--- src/rtl/vga_scan_gen.sv ---
// Raster scan timing master: pixel divider, h/v counters, and a one-pixel
// output pipeline that keeps sync, data enable and colour aligned.
module vga_scan_gen #(
  parameter int unsigned H_ACTIVE = 800,
  parameter int unsigned H_FP     = 56,
  parameter int unsigned H_SYNC   = 120,
  parameter int unsigned H_BP     = 64,
  parameter int unsigned V_ACTIVE = 600,
  parameter int unsigned V_FP     = 37,
  parameter int unsigned V_SYNC   = 6,
  parameter int unsigned V_BP     = 23,
  parameter bit          SYNC_POL = 1'b1,
  parameter int unsigned CLK_DIV  = 1
) (
  input  logic        clk,
  input  logic        rst,
  output logic [11:0] hcounter,
  output logic [10:0] vcounter,
  input  logic [3:0]  color_in,
  output logic        pix_en,
  output logic        hsync,
  output logic        vsync,
  output logic        de,
  output logic [3:0]  color_out,
  output logic        frame_start,
  output logic        line_start
);

  localparam int unsigned HW = 12;
  localparam int unsigned VW = 11;
  localparam int unsigned DW = 4;
  localparam int unsigned CW = 4;

  localparam int unsigned H_TOTAL  = H_ACTIVE + H_FP + H_SYNC + H_BP;
  localparam int unsigned V_TOTAL  = V_ACTIVE + V_FP + V_SYNC + V_BP;
  localparam int unsigned HS_START = H_ACTIVE + H_FP;
  localparam int unsigned HS_END   = HS_START + H_SYNC;
  localparam int unsigned VS_START = V_ACTIVE + V_FP;
  localparam int unsigned VS_END   = VS_START + V_SYNC;

  // Reject timings the counters cannot represent.
  if (H_TOTAL == 0 || H_TOTAL > (1 << HW)) begin : g_h_total_chk
    $error("vga_scan_gen: horizontal total does not fit the 12-bit hcounter");
  end
  if (V_TOTAL == 0 || V_TOTAL > (1 << VW)) begin : g_v_total_chk
    $error("vga_scan_gen: vertical total does not fit the 11-bit vcounter");
  end
  if (CLK_DIV < 1 || CLK_DIV > 16) begin : g_div_chk
    $error("vga_scan_gen: CLK_DIV must be in 1..16");
  end

  logic [DW-1:0] div_q,  div_d;
  logic          pe_q,   pe_d;
  logic [HW-1:0] h_q,    h_d;
  logic [VW-1:0] v_q,    v_d;
  logic          hs_q,   hs_d;
  logic          vs_q,   vs_d;
  logic          de_q,   de_d;
  logic [CW-1:0] col_q,  col_d;
  logic          fs_q,   fs_d;
  logic          ls_q,   ls_d;

  logic [DW:0]   div_nxt;
  logic          h_last;
  logic          v_last;
  logic          vis;
  logic          hs_act;
  logic          vs_act;

  // Region decode on the counters currently on display.
  always_comb begin
    h_last = (h_q == HW'(H_TOTAL - 1));
    v_last = (v_q == VW'(V_TOTAL - 1));
    vis    = (32'(h_q) < H_ACTIVE) && (32'(v_q) < V_ACTIVE);
    hs_act = (32'(h_q) >= HS_START) && (32'(h_q) < HS_END);
    vs_act = (32'(v_q) >= VS_START) && (32'(v_q) < VS_END);
  end

  // Next-state: divider tick, counter advance and output pipeline.
  always_comb begin
    div_d   = div_q;
    pe_d    = 1'b0;
    h_d     = h_q;
    v_d     = v_q;
    hs_d    = hs_q;
    vs_d    = vs_q;
    de_d    = de_q;
    col_d   = col_q;
    fs_d    = 1'b0;
    ls_d    = 1'b0;

    div_nxt = (DW + 1)'(div_q) + (DW + 1)'(1);
    if (div_nxt == (DW + 1)'(CLK_DIV)) begin
      div_d = '0;
      pe_d  = 1'b1;
    end else begin
      div_d = div_nxt[DW-1:0];
    end

    if (pe_q) begin
      de_d  = vis;
      hs_d  = hs_act ? SYNC_POL : ~SYNC_POL;
      vs_d  = vs_act ? SYNC_POL : ~SYNC_POL;
      col_d = vis ? color_in : '0;

      if (h_last) begin
        h_d  = '0;
        ls_d = 1'b1;
        if (v_last) begin
          v_d  = '0;
          fs_d = 1'b1;
        end else begin
          v_d = v_q + VW'(1);
        end
      end else begin
        h_d = h_q + HW'(1);
      end
    end
  end

  always_ff @(posedge clk) begin
    if (rst) begin
      div_q <= '0;
      pe_q  <= 1'b0;
      h_q   <= '0;
      v_q   <= '0;
      hs_q  <= ~SYNC_POL;
      vs_q  <= ~SYNC_POL;
      de_q  <= 1'b0;
      col_q <= '0;
      fs_q  <= 1'b0;
      ls_q  <= 1'b0;
    end else begin
      div_q <= div_d;
      pe_q  <= pe_d;
      h_q   <= h_d;
      v_q   <= v_d;
      hs_q  <= hs_d;
      vs_q  <= vs_d;
      de_q  <= de_d;
      col_q <= col_d;
      fs_q  <= fs_d;
      ls_q  <= ls_d;
    end
  end

  assign hcounter    = h_q;
  assign vcounter    = v_q;
  assign pix_en      = pe_q;
  assign hsync       = hs_q;
  assign vsync       = vs_q;
  assign de          = de_q;
  assign color_out   = col_q;
  assign frame_start = fs_q;
  assign line_start  = ls_q;

endmodule

--- config.mk ---
export PLATFORM = ihp-sg13g2
export DESIGN_NAME = vga_scan_gen
export DESIGN_NICKNAME = d
export VERILOG_FILES = /design/src/rtl/vga_scan_gen.sv
export SDC_FILE = /design/constraint.sdc
export NUM_CORES = 1
export LEC_CHECK = 0
export ABC_AREA = 1
export CORE_ASPECT_RATIO = 0.8
export CORE_MARGIN = 20
export CORE_UTILIZATION = 60
export CTS_CLUSTER_DIAMETER = 200
export DETAILED_ROUTE_END_ITERATION = 7
export DONT_BUFFER_PORTS = 1
export MAX_ROUTING_LAYER = Metal4
export PLACE_DENSITY = 0.76
export SETUP_SLACK_MARGIN = 0.3
export SLEW_MARGIN = 20
export SYNTH_ARGS = -nofsm -noshare
export SYNTH_HDL_FRONTEND = slang
export SYNTH_SLANG_ARGS = --single-unit
export TNS_END_PERCENT = 50
--- constraint.sdc ---
create_clock -name clk -period 1.8 [get_ports clk]
set_input_delay 0 -clock clk [delete_from_list [all_inputs] [get_ports clk]]
set_output_delay 0 -clock clk [all_outputs]
set_load 0.01 [all_outputs]
# Yosys cells after proc, flatten, opt, wreduce, memory -nomap -nowiden

Index checks and enable logic that the tools add are counted.

Bits in writable memories: 0
Flip-flop bits (word level): 37
Word-level logic and storage cells: 39
Bits in read-only memories: 0
Bits in latches: 0
Memories kept: 0

Reduce and logical (&&, ||, !) cells: 7
Shift operators: 0
Order comparisons: 6
Equality and inequality tests: 3
Multiply operators: 0
Div/mod/pow operators: 0
Multiplexer cells: 8
Bitwise gates (word level): 2
Add/subtract/negate cells: 3

Operators by type and width:

| kind                                                                | count |
|---|---|
| < comparator 12 x 10 -> 1 bit, second input constant                | 2 |
| < comparator 11 x 10 -> 1 bit, second input constant                | 2 |
| adder 12 x 1 -> 12 bit, second input constant                       | 1 |
| equality test 12 x 11 -> 1 bit, second input constant               | 1 |
| greater-or-equal comparator 12 x 10 -> 1 bit, second input constant | 1 |
| 2-to-1 mux 12 bit                                                   | 1 |
| adder 11 x 1 -> 11 bit, second input constant                       | 1 |
| equality test 11 x 10 -> 1 bit, second input constant               | 1 |
| greater-or-equal comparator 11 x 10 -> 1 bit, second input constant | 1 |
| 2-to-1 mux 11 bit                                                   | 1 |
| adder 4 x 1 -> 5 bit, second input constant                         | 1 |
| equality test 5 x 1 -> 1 bit, second input constant                 | 1 |
| 2-to-1 mux 1 bit                                                    | 5 |
| 2-to-1 mux 4 bit                                                    | 1 |
| OR reduction 2 bit                                                  | 2 |
| logical AND 1 bit                                                   | 3 |
| OR reduction 3 bit                                                  | 1 |
| NOT 1 bit                                                           | 2 |
| AND reduction 2 bit                                                 | 1 |

# Longest topological paths before layout

Gate-level depths: netlist of the first run.

Word-level depth: 3
Gate-level depth with buffers: 10
Mapped depth without buffers: 9

# Worst setup path after synthesis of the first run

OpenSTA, ideal clock, no wires.

Path kind: reg2reg
From: register h_q[0] (netlist: hcounter[0])
To: register v_q[10] (netlist: vcounter[10])
Library setup time: 0.118 ns
Stages on the path, launching flop included: 9
Slack: 0.833 ns
Arrival time: 0.849 ns
Period minus slack after synthesis: 0.967 ns
Data required time: 1.682 ns
Cell sequence: dfrbpq_1 > nand2_2 > nor2b_2 > nand2_2 > nor2b_2 > nand2_2 > nor3_2 > nand3_1 > nor2b_1

Cells in the longest elaborated chain, start to end: 2

RTL lines:

| element                        | line | RTL |
|---|---|---|
| start: declaration             | 54   | `logic [HW-1:0] h_q, h_d;` |
| start signal: assignment       | 125  | `h_q <= '0;` |
| start signal: assignment       | 136  | `h_q <= h_d;` |
| equality test 12 x 11 -> 1 bit | 72   | `h_last = (h_q == HW'(H_TOTAL - 1));` |
| AND reduction 2 bit (no line)  | n/a  |  |
| end signal: assignment         | 137  | `v_q <= v_d;` |
| end: declaration               | 55   | `logic [VW-1:0] v_q, v_d;` |

Every way passes these cells.
A chain may end at the register's enable or synchronous reset.

==> metrics.md, run 1 <==
| Metric | Value |
|---|---|
| Fmax | `0.729 GHz` |
| Yosys top cell by area | `dfrbpq_1` |
| Gr ovfl total | `0` |
| Slowest-stage cell, CP | `dlygate4sd3_1` |
| Synth Instances | `approximately 230` |
| Fin Setup TNS | `0 ns` |
| Most frequent cells in the layout | `nor2_1 (44), dfrbpq_1 (37), tiehi (37)` |
| Leakage | `103 nW` |
| Vias post-DR | `1557` |
| Worst-case clock buffer depth | `2` |
| Core Rows | `17` |
| Switching power of the nets | `between 200 and 250 uW` |
| Top-area cell type share of the netlist area | `between 50% and 60%` |
| Worst Tran Pin Value | `roughly 0.24 ns` |
| Area of the multi-input gates | `roughly 1400 um2` |
| WP buf/inv | `2` |
| Vias in the first global route | `~1500` |
| Worst endpoint required time | `approximately 1.9 ns` |
| DRC | `0` |
| Seq/Total Area, Yosys | `a little over half` |
| Tapcells | `0` |
| First-pass GRT wire length | `9.15 mm` |
| RSZ-0062 raised after global routing | `false` |
| Design area | `3950 um2` |
| Ant diodes | `0` |
| Crit path max-delay family | `buffers and inverters` |
| Input/output buffers | `0` |
| CTS Sinks | `37` |
| Post-synthesis area per instance | `between 10 and 15 um2` |
| Clk_skew | `~0.007 ns` |
| WP data arrival | `1.48 ns` |
| Critical Path Sink Type | `flop` |
| Clk Latency, worst-skew pair | `around 0.22 ns` |
| Die X | `124 um` |
| Hpwl dp | `4.46 mm` |
| Clk pwr share | `a little under a quarter` |
| Worst slew margin | `90.6%` |
| DIE AREA | `~13000 um2` |
| Htree depth | `3` |
| Root Buffer | `buf_4` |
| Area Growth Syn to Fin | `15.4%` |
| Die Ht | `108 um` |
| CTS clk-pin slew, worst paths | `0.04 ns` |
| Largest net degree at the start of global routing | `23` |
| Power density cells | `~400 nW/um2` |
| Initial core utilization | `between 60% and 70%` |
| Final slew viol count | `0` |
| Io pins | `39` |
| Final Hold Viols | `0` |
| DP Area | `between 3000 and 4000 um2` |
| Routability cong. | `a little under 0.6` |
| Antenna violations before repair | `0` |
| Top cells by area, synth | `dfrbpq_1 (53%), nor2_1 (9.3%), nand2_1 (6.2%)` |
| DR vias/cell | `approximately 5.4` |
| Critical path startpoint category | `flop` |
| Core ar. | `around 5400 um2` |
| CTS tree | `done` |
| Fill cells | `272` |
| Final WL | `between 5 and 6 mm` |
| Final #Nets | `about 300` |
| Placement Setup Slack | `around 0.63 ns` |
| Tcrit/Tclk final | `76.2%` |
| YS warnings | `1` |
| Reg area | `1810 um2` |
| Drt pass-1 iters | `4` |
| Post-detailed-route wirelength per cell | `20.4 um` |
| Detail Route Antenna Nets | `0` |
| Sequential power share | `about 73%` |
| Worst vdd ir | `roughly 0.0022 V` |
| Max-fanout violation count | `0` |
| Overall Global Routing Usage | `under 10%` |
| Final setup viols | `0` |
| Reg2Reg Launch Point | `pix_en$_SDFF_PP0_` |
| Seq cells post-synth | `37` |
| Switching Share | `between 10% and 20%` |
| Crit path kind | `flop to flop` |
| Total CTS buffers | `9` |
| Post-route minimum period | `approximately 1.4 ns` |
| Synth Cell Area | `~3400 um2` |
| Hold Path Class | `input port to flop` |
| CP max stage delay | `about 0.37 ns` |
| Fin worst setup slack | `between 0.4 and 0.5 ns` |
| Commonest non-fill, non-tap cell in the layout | `nor2_1` |
| Post-layout util | `between 70% and 80%` |
| Worst path cell trace | `inv_1 > nor4_2 > nand3_1 > a21oi_1 > dlygate4sd3_1` |
| CP Launch Point | `pix_en$_SDFF_PP0_` |
| DR iter-0 viols | `85` |
| Post-CTS resize count | `0` |
| Hold_sp | `color_in[0]` |
| Run status | `complete, no violations` |
| Max Cap Viol | `0` |
| Logic pwr share | `3.9%` |
| Synth unique cells | `24` |
| Share of cells above drive strength 1 | `10.0%` |
| Worst Path Max Fanout | `7` |
| Internal | `roughly 1.3 mW` |
[stage by stage]
stage                     cells  hold slack [ns]  power, mW
after floorplan             267           0.0644       1.21
after global placement      265           0.0710       1.22
after detailed placement    265           0.0727       1.22
after CTS                   283            0.248       1.60
after global routing        290            0.267       1.63
final                       290            0.268       1.59
[layout make-up]
type / instances / share of cell area (%)
clock buffers: 9 / 3.31
clock inverters: 3 / 0.413
inverters: 32 / 4.46
multi-input cells: 158 / 35.1
flip-flops and latches: 37 / 45.9
tie cells: 37 / 6.80
repair buffers: 14 / 4.00
[sequential cells by signal, summed over array words and instances (netlist names), 4 cells and up]
register   cells
div_q          4
vcounter      11
color_out      4
hcounter      12
[cells by family (layout without fill, tap and decap cells)]
family | count (synthesis) | count (layout) | synth area share, %
other cells | 1 | 37 | 0.212
simple gates | 131 | 131 | 33.1
buf+inv | 35 | 58 | 6.26
compound gates | 26 | 26 | 7.00
flops | 37 | 37 | 53.0
xor+xnor | 1 | 1 | 0.424
[timing repair]
action	in CTS	in global routing
setup buffers	0	4
hold buffers	6	0
endpoints found under the hold margin	28	0
endpoints found under the setup margin	0	1
[power by group through the flow]
stage	Combinational, mW	Sequential, mW	Clock [mW]
finish	0.0622	1.16	0.366
global route	0.0713	1.16	0.402
CTS	0.0594	1.16	0.381
detailed placement	0.0461	1.17	0
global placement	0.0454	1.17	0
floorplan	0.0467	1.16	0
[metal layers]
metal,wire length (um),part of all wire (%),up-vias,GRT usage (%)
Metal1,-,-,858,-
Metal2,3300,56,662,16.0
Metal3,2500,42,37,9.88
Metal4,109,1.8,0,0
Metal5,0,0,-,-
[cells in the mapped netlist]
| library cell | instances |
|---|---|
| tiehi | 1 |
| dfrbpq_1 | 37 |
| nor2_1 | 44 |
| nor3_2 | 4 |
| nand2b_1 | 2 |
| nor3_1 | 20 |
| a21oi_1 | 16 |
| nand3_1 | 12 |
| o21ai_1 | 8 |
| nor2_2 | 1 |
| nor4_2 | 1 |
| nor2b_1 | 3 |
| nand2_2 | 9 |
| buf_1 | 2 |
| nor2b_2 | 3 |
| inv_1 | 31 |
| buf_8 | 1 |
| nor4_1 | 1 |
| nand2_1 | 29 |
| xnor2_1 | 1 |
| nand4_1 | 1 |
| a22oi_1 | 2 |
| and3_1 | 1 |
| inv_2 | 1 |
[worst min-delay path, stage by stage]
cell,delay (ns)
nand3_1,0.03
a21oi_1,0.05
dlygate4sd3_1,0.38
[worst paths after layout]
path,endpoint,slack (ns),cells after the start
max,color_out[0]$_SDFFE_PP0P_,0.43,5
min,color_out[0]$_SDFFE_PP0P_,0.27,3
max reg2reg,color_out[0]$_SDFFE_PP0P_,0.43,5
min reg2reg,div_q[0]$_SDFF_PP0_,0.27,1
Note: power is estimated with default switching activity, not from simulation.
==> run 2: changes to the inputs <==
==> constraint.sdc (replaced) <==
create_clock -name clk -period 1.35 [get_ports clk]
set_input_delay 0 -clock clk [delete_from_list [all_inputs] [get_ports clk]]
set_output_delay 0 -clock clk [all_outputs]
set_load 0.01 [all_outputs]
==> run 2 against run 1 <==
  * Utilization is 4.7 points higher
  * Die area stayed put
  * Worst setup slack worse by 0.19 ns
  * Non-clock buffer count is 16 higher
  * Sequential power is 34% higher
  * Flip-flop and latch count stayed put
  * Maximum frequency is 23% higher
  * Largest cell class unchanged
  * Highest routed layer unchanged
==> metrics.md, run 2 (synthesized netlist as in run 1, its figures left out) <==
| Metric | Value |
|---|---|
| Run status | `complete, no violations` |
| Total CTS buffers | `9` |
| Clk_skew | `around 0.0058 ns` |
| Final setup viols | `0` |
| Most Crowded Layer GR | `Metal2` |
| Overall Global Routing Usage | `about a tenth` |
| CP max stage delay | `around 0.23 ns` |
| Worst vdd ir | `roughly 0.0072 V` |
| Tcrit/Tclk final | `82.3%` |
| CP dominant cell by count | `nor2_2` |
| Crit path kind | `flop to flop` |
| Hold Path Class | `input port to flop` |
| Final Hold Viols | `0` |
| Clk Latency, worst-skew pair | `~0.23 ns` |
| Critical Path Sink Type | `flop` |
| Largest register FFs | `12` |
| Core ar. | `5400 um2` |
| Share of cells above drive strength 1 | `approximately 23%` |
| Vias in the first global route | `between 1500 and 2000` |
| Die Ht | `108 um` |
| CTS tree | `done` |
| Worst-case clock buffer depth | `2` |
| Routability cong. | `0.597` |
| Commonest non-fill, non-tap cell in the layout | `tiehi` |
| Final #Nets | `around 310` |
| First-pass GRT wire length | `between 9 and 10 mm` |
| Area of the multi-input gates | `1480 um2` |
| DIE AREA | `~13000 um2` |
| Die X | `124 um` |
| Fmax | `0.900 GHz` |
| Vias post-DR | `roughly 1700` |
| DRC | `0` |
| RSZ-0062 raised after global routing | `true` |
| Slowest-stage cell, CP | `dfrbpq_2` |
| Worst slew margin | `88.7%` |
| Initial core utilization | `63.4%` |
| Core Rows | `17` |
| Fill cells | `roughly 240` |
| Detail Route Antenna Nets | `0` |
| Final slew viol count | `0` |
| Antenna violations before repair | `0` |
| Gr ovfl total | `0` |
| Placed cells | `~270` |
| Placement Setup Slack | `~0.18 ns` |
| Metal4 usage | `0%` |
| Leakage | `approximately 95 nW` |
| Critical path startpoint category | `flop` |
| Final WL | `about 6.7 mm` |
| Crit path max-delay family | `simple AND/OR/NAND/NOR gates` |
| Largest net degree at the start of global routing | `23` |
| Max Cap Viol | `0` |
| Global Route Metal3 Usage | `between 10% and 20%` |
| Reg area | `1840 um2` |
| Fin worst setup slack | `around 0.24 ns` |
| DR vias/cell | `5.48` |
| Worst Path Max Fanout | `5` |
| CTS clk-pin slew, worst paths | `0.04 ns` |
| CTS Sinks | `37` |
| Hpwl dp | `~4.6 mm` |
| WP data arrival | `1.20 ns` |
| Non-Filler Instances | `slightly above 300` |
| Worst endpoint required time | `1.44 ns` |
| Htree depth | `3` |
| Power density cells | `509 nW/um2` |
| DR iter-0 viols | `between 100 and 150` |
| Area Growth Syn to Fin | `22.8%` |
| Worst path cell trace | `nor2_2 > inv_1 > nor2_1 > nand2_2 > nor2_2 > nand2_2 > nor2b_2 > nor2_2 > nor3_2` |
| Worst Tran Pin Value | `0.284 ns` |
| Tapcells | `0` |
| Max-fanout violation count | `0` |
| Post-detailed-route wirelength per cell | `roughly 22 um` |
| Ant diodes | `0` |
| Post-route minimum period | `1.11 ns` |
| Io pins | `39` |
| Input/output buffers | `0` |
| Drt pass-1 iters | `4` |
| GR Util Metal2 | `between 10% and 20%` |
| Root Buffer | `buf_4` |
| Fin Setup TNS | `0 ns` |
| Most frequent cells in the layout | `tiehi (37), nor2_1 (35), inv_1 (31)` |
| Post-layout util | `between 70% and 80%` |
| WP buf/inv | `1` |
run 2: through the flow:
| stage | hold slack [ns] | power (mW) | cell area, um2 |
|---|---|---|---|
| 6_report | 0.265 | 2.14 | 4200 |
| 5_1_grt | 0.247 | 2.21 | 4200 |
| 4_1_cts | 0.252 | 2.15 | 4030 |
| 3_5_place_dp | 0.0707 | 1.62 | 3670 |
| 3_3_place_gp | 0.0687 | 1.62 | 3670 |
| 2_1_floorplan | 0.0644 | 1.62 | 3680 |
run 2: timing repair:
action,CTS,global route
endpoints found under the hold margin,28,0
cloned,0,0
resized for setup,12,29
pin swaps,7,8
endpoints found under the setup margin,15,21
setup buffers,10,7
hold buffers,7,0
run 2: final timing paths:
path                                                from                        end  slack [ns]  cells past startpoint
worst max register to register  hcounter[8]$_SDFFE_PP0P_   vcounter[4]$_SDFFE_PP0P_        0.24                      9
worst max-delay path            hcounter[8]$_SDFFE_PP0P_   vcounter[4]$_SDFFE_PP0P_        0.24                      9
worst min-delay path                         color_in[3]  color_out[3]$_SDFFE_PP0P_        0.27                      3
worst min register to register       div_q[0]$_SDFF_PP0_        div_q[0]$_SDFF_PP0_        0.27                      1
run 2: layout make-up:
class	instances	area share (%)
multi-input combinational	158	35.1
clock buffer	9	3.11
tie	37	6.39
inverter	32	4.32
timing repair buffer	30	6.82
sequential	37	43.9
clock inverter	3	0.389
run 2: metal layers:
| layer | part of all wire [%] | vias to the layer above | routed length [um] |
|---|---|---|---|
| Metal5 | 0 | - | 0 |
| Metal1 | - | 884 | - |
| Metal2 | 56 | 756 | 3770 |
| Metal3 | 41 | 36 | 2730 |
| Metal4 | 2.8 | 0 | 184 |
run 2: worst reg2reg max path, delay by kind of cell (launching register included):
family                 cells  stage delay [ns]
buffers and inverters      1             0.04
and+or+nand+nor            8             0.72
DFF                        1             0.23
run 2: where the power goes:
part,total [mW],internal [mW],switching [mW]
Combinational,0.0876,0.0329,0.0546
Sequential,1.55,1.52,0.0263
Clock,0.500,0.251,0.250
==> run 3: changes to the inputs <==
--- a/config.mk
+++ b/config.mk
@@ -5,7 +5,7 @@
 export SDC_FILE = /design/constraint.sdc
 export NUM_CORES = 1
 export LEC_CHECK = 0
-export ABC_AREA = 1
+export ABC_AREA = 0
 export CORE_ASPECT_RATIO = 0.8
 export CORE_MARGIN = 20
 export CORE_UTILIZATION = 60
==> constraint.sdc (replaced) <==
create_clock -name clk -period 1.2 [get_ports clk]
set_input_delay 0 -clock clk [delete_from_list [all_inputs] [get_ports clk]]
set_output_delay 0 -clock clk [all_outputs]
set_load 0.01 [all_outputs]
==> run 3 against run 2 <==
  * The flow now finishes with violations (hold timing)
  * Non-clock buffer count rose by 16
  * Final area increased by 1.9%
  * Clock-buffer cell count grew 4
  * Synthesized cell count down 12%
  * Worst setup slack got worse by 0.17 ns
  * Synthesized area is 1.2% higher
  * Register-to-register slack got worse by 0.17 ns
  * Sequential power grew 10%
  * Sequential share of layout area shrank 1.1 points
  * Wire length rose by 3.9%
  * Utilization is 1.1 points higher
  * First-iteration DRC count shrank 22%
  * Highest routed layer unchanged
==> metrics.md, run 3 <==
| Metric | Value |
|---|---|
| Commonest cells post-synth | `dfrbpq_1 (37), nor2_1 (28), nand2_1 (21)` |
| RSZ-0062 raised after global routing | `true` |
| Cts hold-fix bufs | `5` |
| Run status | `finished with violations` |
| Top-area cell type share of the netlist area | `between 50% and 60%` |
| DR iter-0 viols | `between 80 and 90` |
| Drt pass-1 iters | `4` |
| Top cells by area, synth | `dfrbpq_1 (52%), nor2_1 (5.9%), xnor2_1 (4.6%)` |
| Largest register FFs | `12` |
| DR vias/cell | `between 5 and 6` |
| Initial core utilization | `between 60% and 70%` |
| Input/output buffers | `0` |
| Final Hold Viols | `30` |
| Top-count cell post-synth | `dfrbpq_1` |
| Max Cap Viol | `0` |
| Hold_sp | `rst` |
| GR Util Metal2 | `19.7%` |
| Final #Nets | `295` |
| Endpoint of the worst hold path | `vcounter[2]$_SDFFE_PP0P_` |
| Die X | `around 120 um` |
| Worst slew margin | `87.9%` |
| Share of cells above drive strength 1 | `13.9%` |
| Final slew viol count | `0` |
| Ant diodes | `0` |
| Post-synthesis area per instance | `about 17 um2` |
| Seq cells post-synth | `37` |
| DIE AREA | `13500 um2` |
| Leakage | `approximately 94 nW` |
| Critical Path Sink Type | `flop` |
| Fin Setup TNS | `0 ns` |
| DRC | `0` |
| Min-Delay Path Depth | `1` |
| Worst endpoint required time | `about 1.3 ns` |
| Final setup viols | `0` |
| Htree depth | `3` |
| Synth unique cells | `28` |
| Critical path startpoint category | `flop` |
| Io pins | `39` |
| Worst reg2reg endpoint | `hcounter[11]$_SDFFE_PP0P_` |
| Total CTS buffers | `9` |
| Hpwl dp | `4.93 mm` |
| CTS clk-pin slew, worst paths | `~0.05 ns` |
| Commonest non-fill, non-tap cell in the layout | `buf_1` |
| Antenna violations before repair | `0` |
| Most frequent cells in the layout | `buf_1 (39), tiehi (37), dfrbpq_1 (27)` |
| Max-fanout violation count | `0` |
| Non-Filler Instances | `roughly 300` |
| Hold Path Class | `input port to flop` |
| Global Route Metal3 Usage | `about 11%` |
| Vias post-DR | `1691` |
| Clk_skew | `0.0113 ns` |
| Clk Latency, worst-skew pair | `0.23 ns` |
| CTS tree | `done` |
| Tcrit/Tclk final | `~94%` |
| Worst vdd ir | `between 0.007 and 0.008 V` |
| Hold slack | `-0.177 ns` |
| Synth Cell Area | `3460 um2` |
| CTS Sinks | `37` |
| Post-layout util | `just under 80%` |
| YS warnings | `1` |
| Routability cong. | `just over 0.6` |
| Worst Tran Pin Value | `around 0.30 ns` |
| Metal4 usage | `less than 1%` |
| Core ar. | `5430 um2` |
| Most Crowded Layer GR | `Metal2` |
| Worst-case reg-to-reg path depth | `5` |
| Worst reg-to-reg setup slack | `between 0.06 and 0.07 ns` |
| WP data arrival | `1.23 ns` |
| Synth Instances | `roughly 200` |
| Overall Global Routing Usage | `between 10% and 20%` |
| Vias in the first global route | `~1700` |
| Core Rows | `17` |
| Worst Path Max Fanout | `6` |
| Failing checks | `hold timing` |
| Root Buffer | `buf_4` |
| Final WL | `6.95 mm` |
| Largest net degree at the start of global routing | `32` |
| Placed cells | `259` |
| Post-synth top flop | `dfrbpq_1` |
| Power density cells | `approximately 560 nW/um2` |
| Reg2Reg Launch Point | `hcounter[1]$_SDFFE_PP0P_` |
| Yosys top cell by area | `dfrbpq_1` |
| Gr ovfl total | `0` |
| Seq/Total Area, Yosys | `52.4%` |
| Die Ht | `108 um` |
| Crit path kind | `flop to flop` |
| Post-detailed-route wirelength per cell | `23.6 um` |
| Detail Route Antenna Nets | `0` |
| Area Growth Syn to Fin | `23.7%` |
| Tapcells | `0` |
| Post-route minimum period | `1.13 ns` |
| First-pass GRT wire length | `~11 mm` |
| Fmax | `between 0.8 and 0.9 GHz` |
| Worst-case clock buffer depth | `2` |
run 3: cell count changes in the layout (fill, tap and decap cells not counted), sizes merged, moves of 10 or more:
cell,before,now
buf,32,54
nor3,24,6
a21oi,16,4
xor2,0,10
nand2,38,21
xnor2,1,11
nor2,45,29
inv,35,15
run 3: layout make-up:
class	instances	area, um2
inverters	12	65.3
clock inverters	3	16.3
flip-flops and latches	37	1830
multi-input cells	146	1530
clock buffers	13	160
repair buffers	46	415
tie cells	37	269
fillers	222	1140
run 3: how the worst max path moves through the flow:
stage	from	endpoint	cells after the start	slack, ns
after floorplan	hcounter[7]$_SDFFE_PP0P_	vcounter[4]$_SDFFE_PP0P_	7	0.04
after detailed placement	hcounter[1]$_SDFFE_PP0P_	vcounter[5]$_SDFFE_PP0P_	6	0.02
final	hcounter[1]$_SDFFE_PP0P_	hcounter[11]$_SDFFE_PP0P_	5	0.07
after CTS	hcounter[4]$_SDFFE_PP0P_	vcounter[4]$_SDFFE_PP0P_	6	0.11
after global placement	hcounter[2]$_SDFFE_PP0P_	vcounter[8]$_SDFFE_PP0P_	6	0.07
after global routing	hcounter[1]$_SDFFE_PP0P_	hcounter[11]$_SDFFE_PP0P_	5	0.01
run 3: critical path, stage by stage (launching register included):
cell and delay, ns:
dfrbpq_1 0.19, and4_2 0.24, and4_2 0.24, nand4_1 0.15
xnor2_1 0.13, nor2_1 0.07
run 3: kinds of logic (layout without fill, tap and decap cells):
| group | Yosys count | after routing | synth area share [%] |
|---|---|---|---|
| flops | 37 | 37 | 52.4 |
| simple gates | 106 | 106 | 27.9 |
| compound gates | 19 | 19 | 5.13 |
| buf+inv | 19 | 74 | 5.56 |
| other cells | 1 | 37 | 0.210 |
| xor+xnor | 21 | 21 | 8.81 |
run 3: repair_timing:
item | CTS | global route
resized for setup | 20 | 0
setup endpoints to repair | 26 | 29
pin swaps | 13 | 7
hold endpoints to repair | 35 | 30
setup buffers | 10 | 4
run 3: where the power goes:
part	total, mW	switching (mW)	internal (mW)
combinational	0.0824	0.0531	0.0293
clock	0.623	0.303	0.320
sequential	1.71	0.0156	1.70
total	2.42	0.372	2.05
run 3: routing by layer:
| metal | wire, um | vias to the layer above | share of wire (%) |
|---|---|---|---|
| Metal1 | - | 852 | - |
| Metal2 | 3640 | 788 | 52 |
| Metal3 | 3020 | 51 | 43 |
| Metal4 | 285 | 0 | 4.1 |
| Metal5 | 0 | - | 0 |
run 3: through the flow:
step                      power (mW)  hold WS [ns]  cell area (um2)  worst slack, ns
after floorplan                 1.79         0.110             3770           0.0418
after global routing            2.49        -0.193             4280           0.0112
final                           2.42        -0.177             4280           0.0671
after CTS                       2.43        -0.174             4250            0.110
after global placement          1.80        0.0735             3830           0.0676
after detailed placement        1.81        0.0714             3830           0.0247
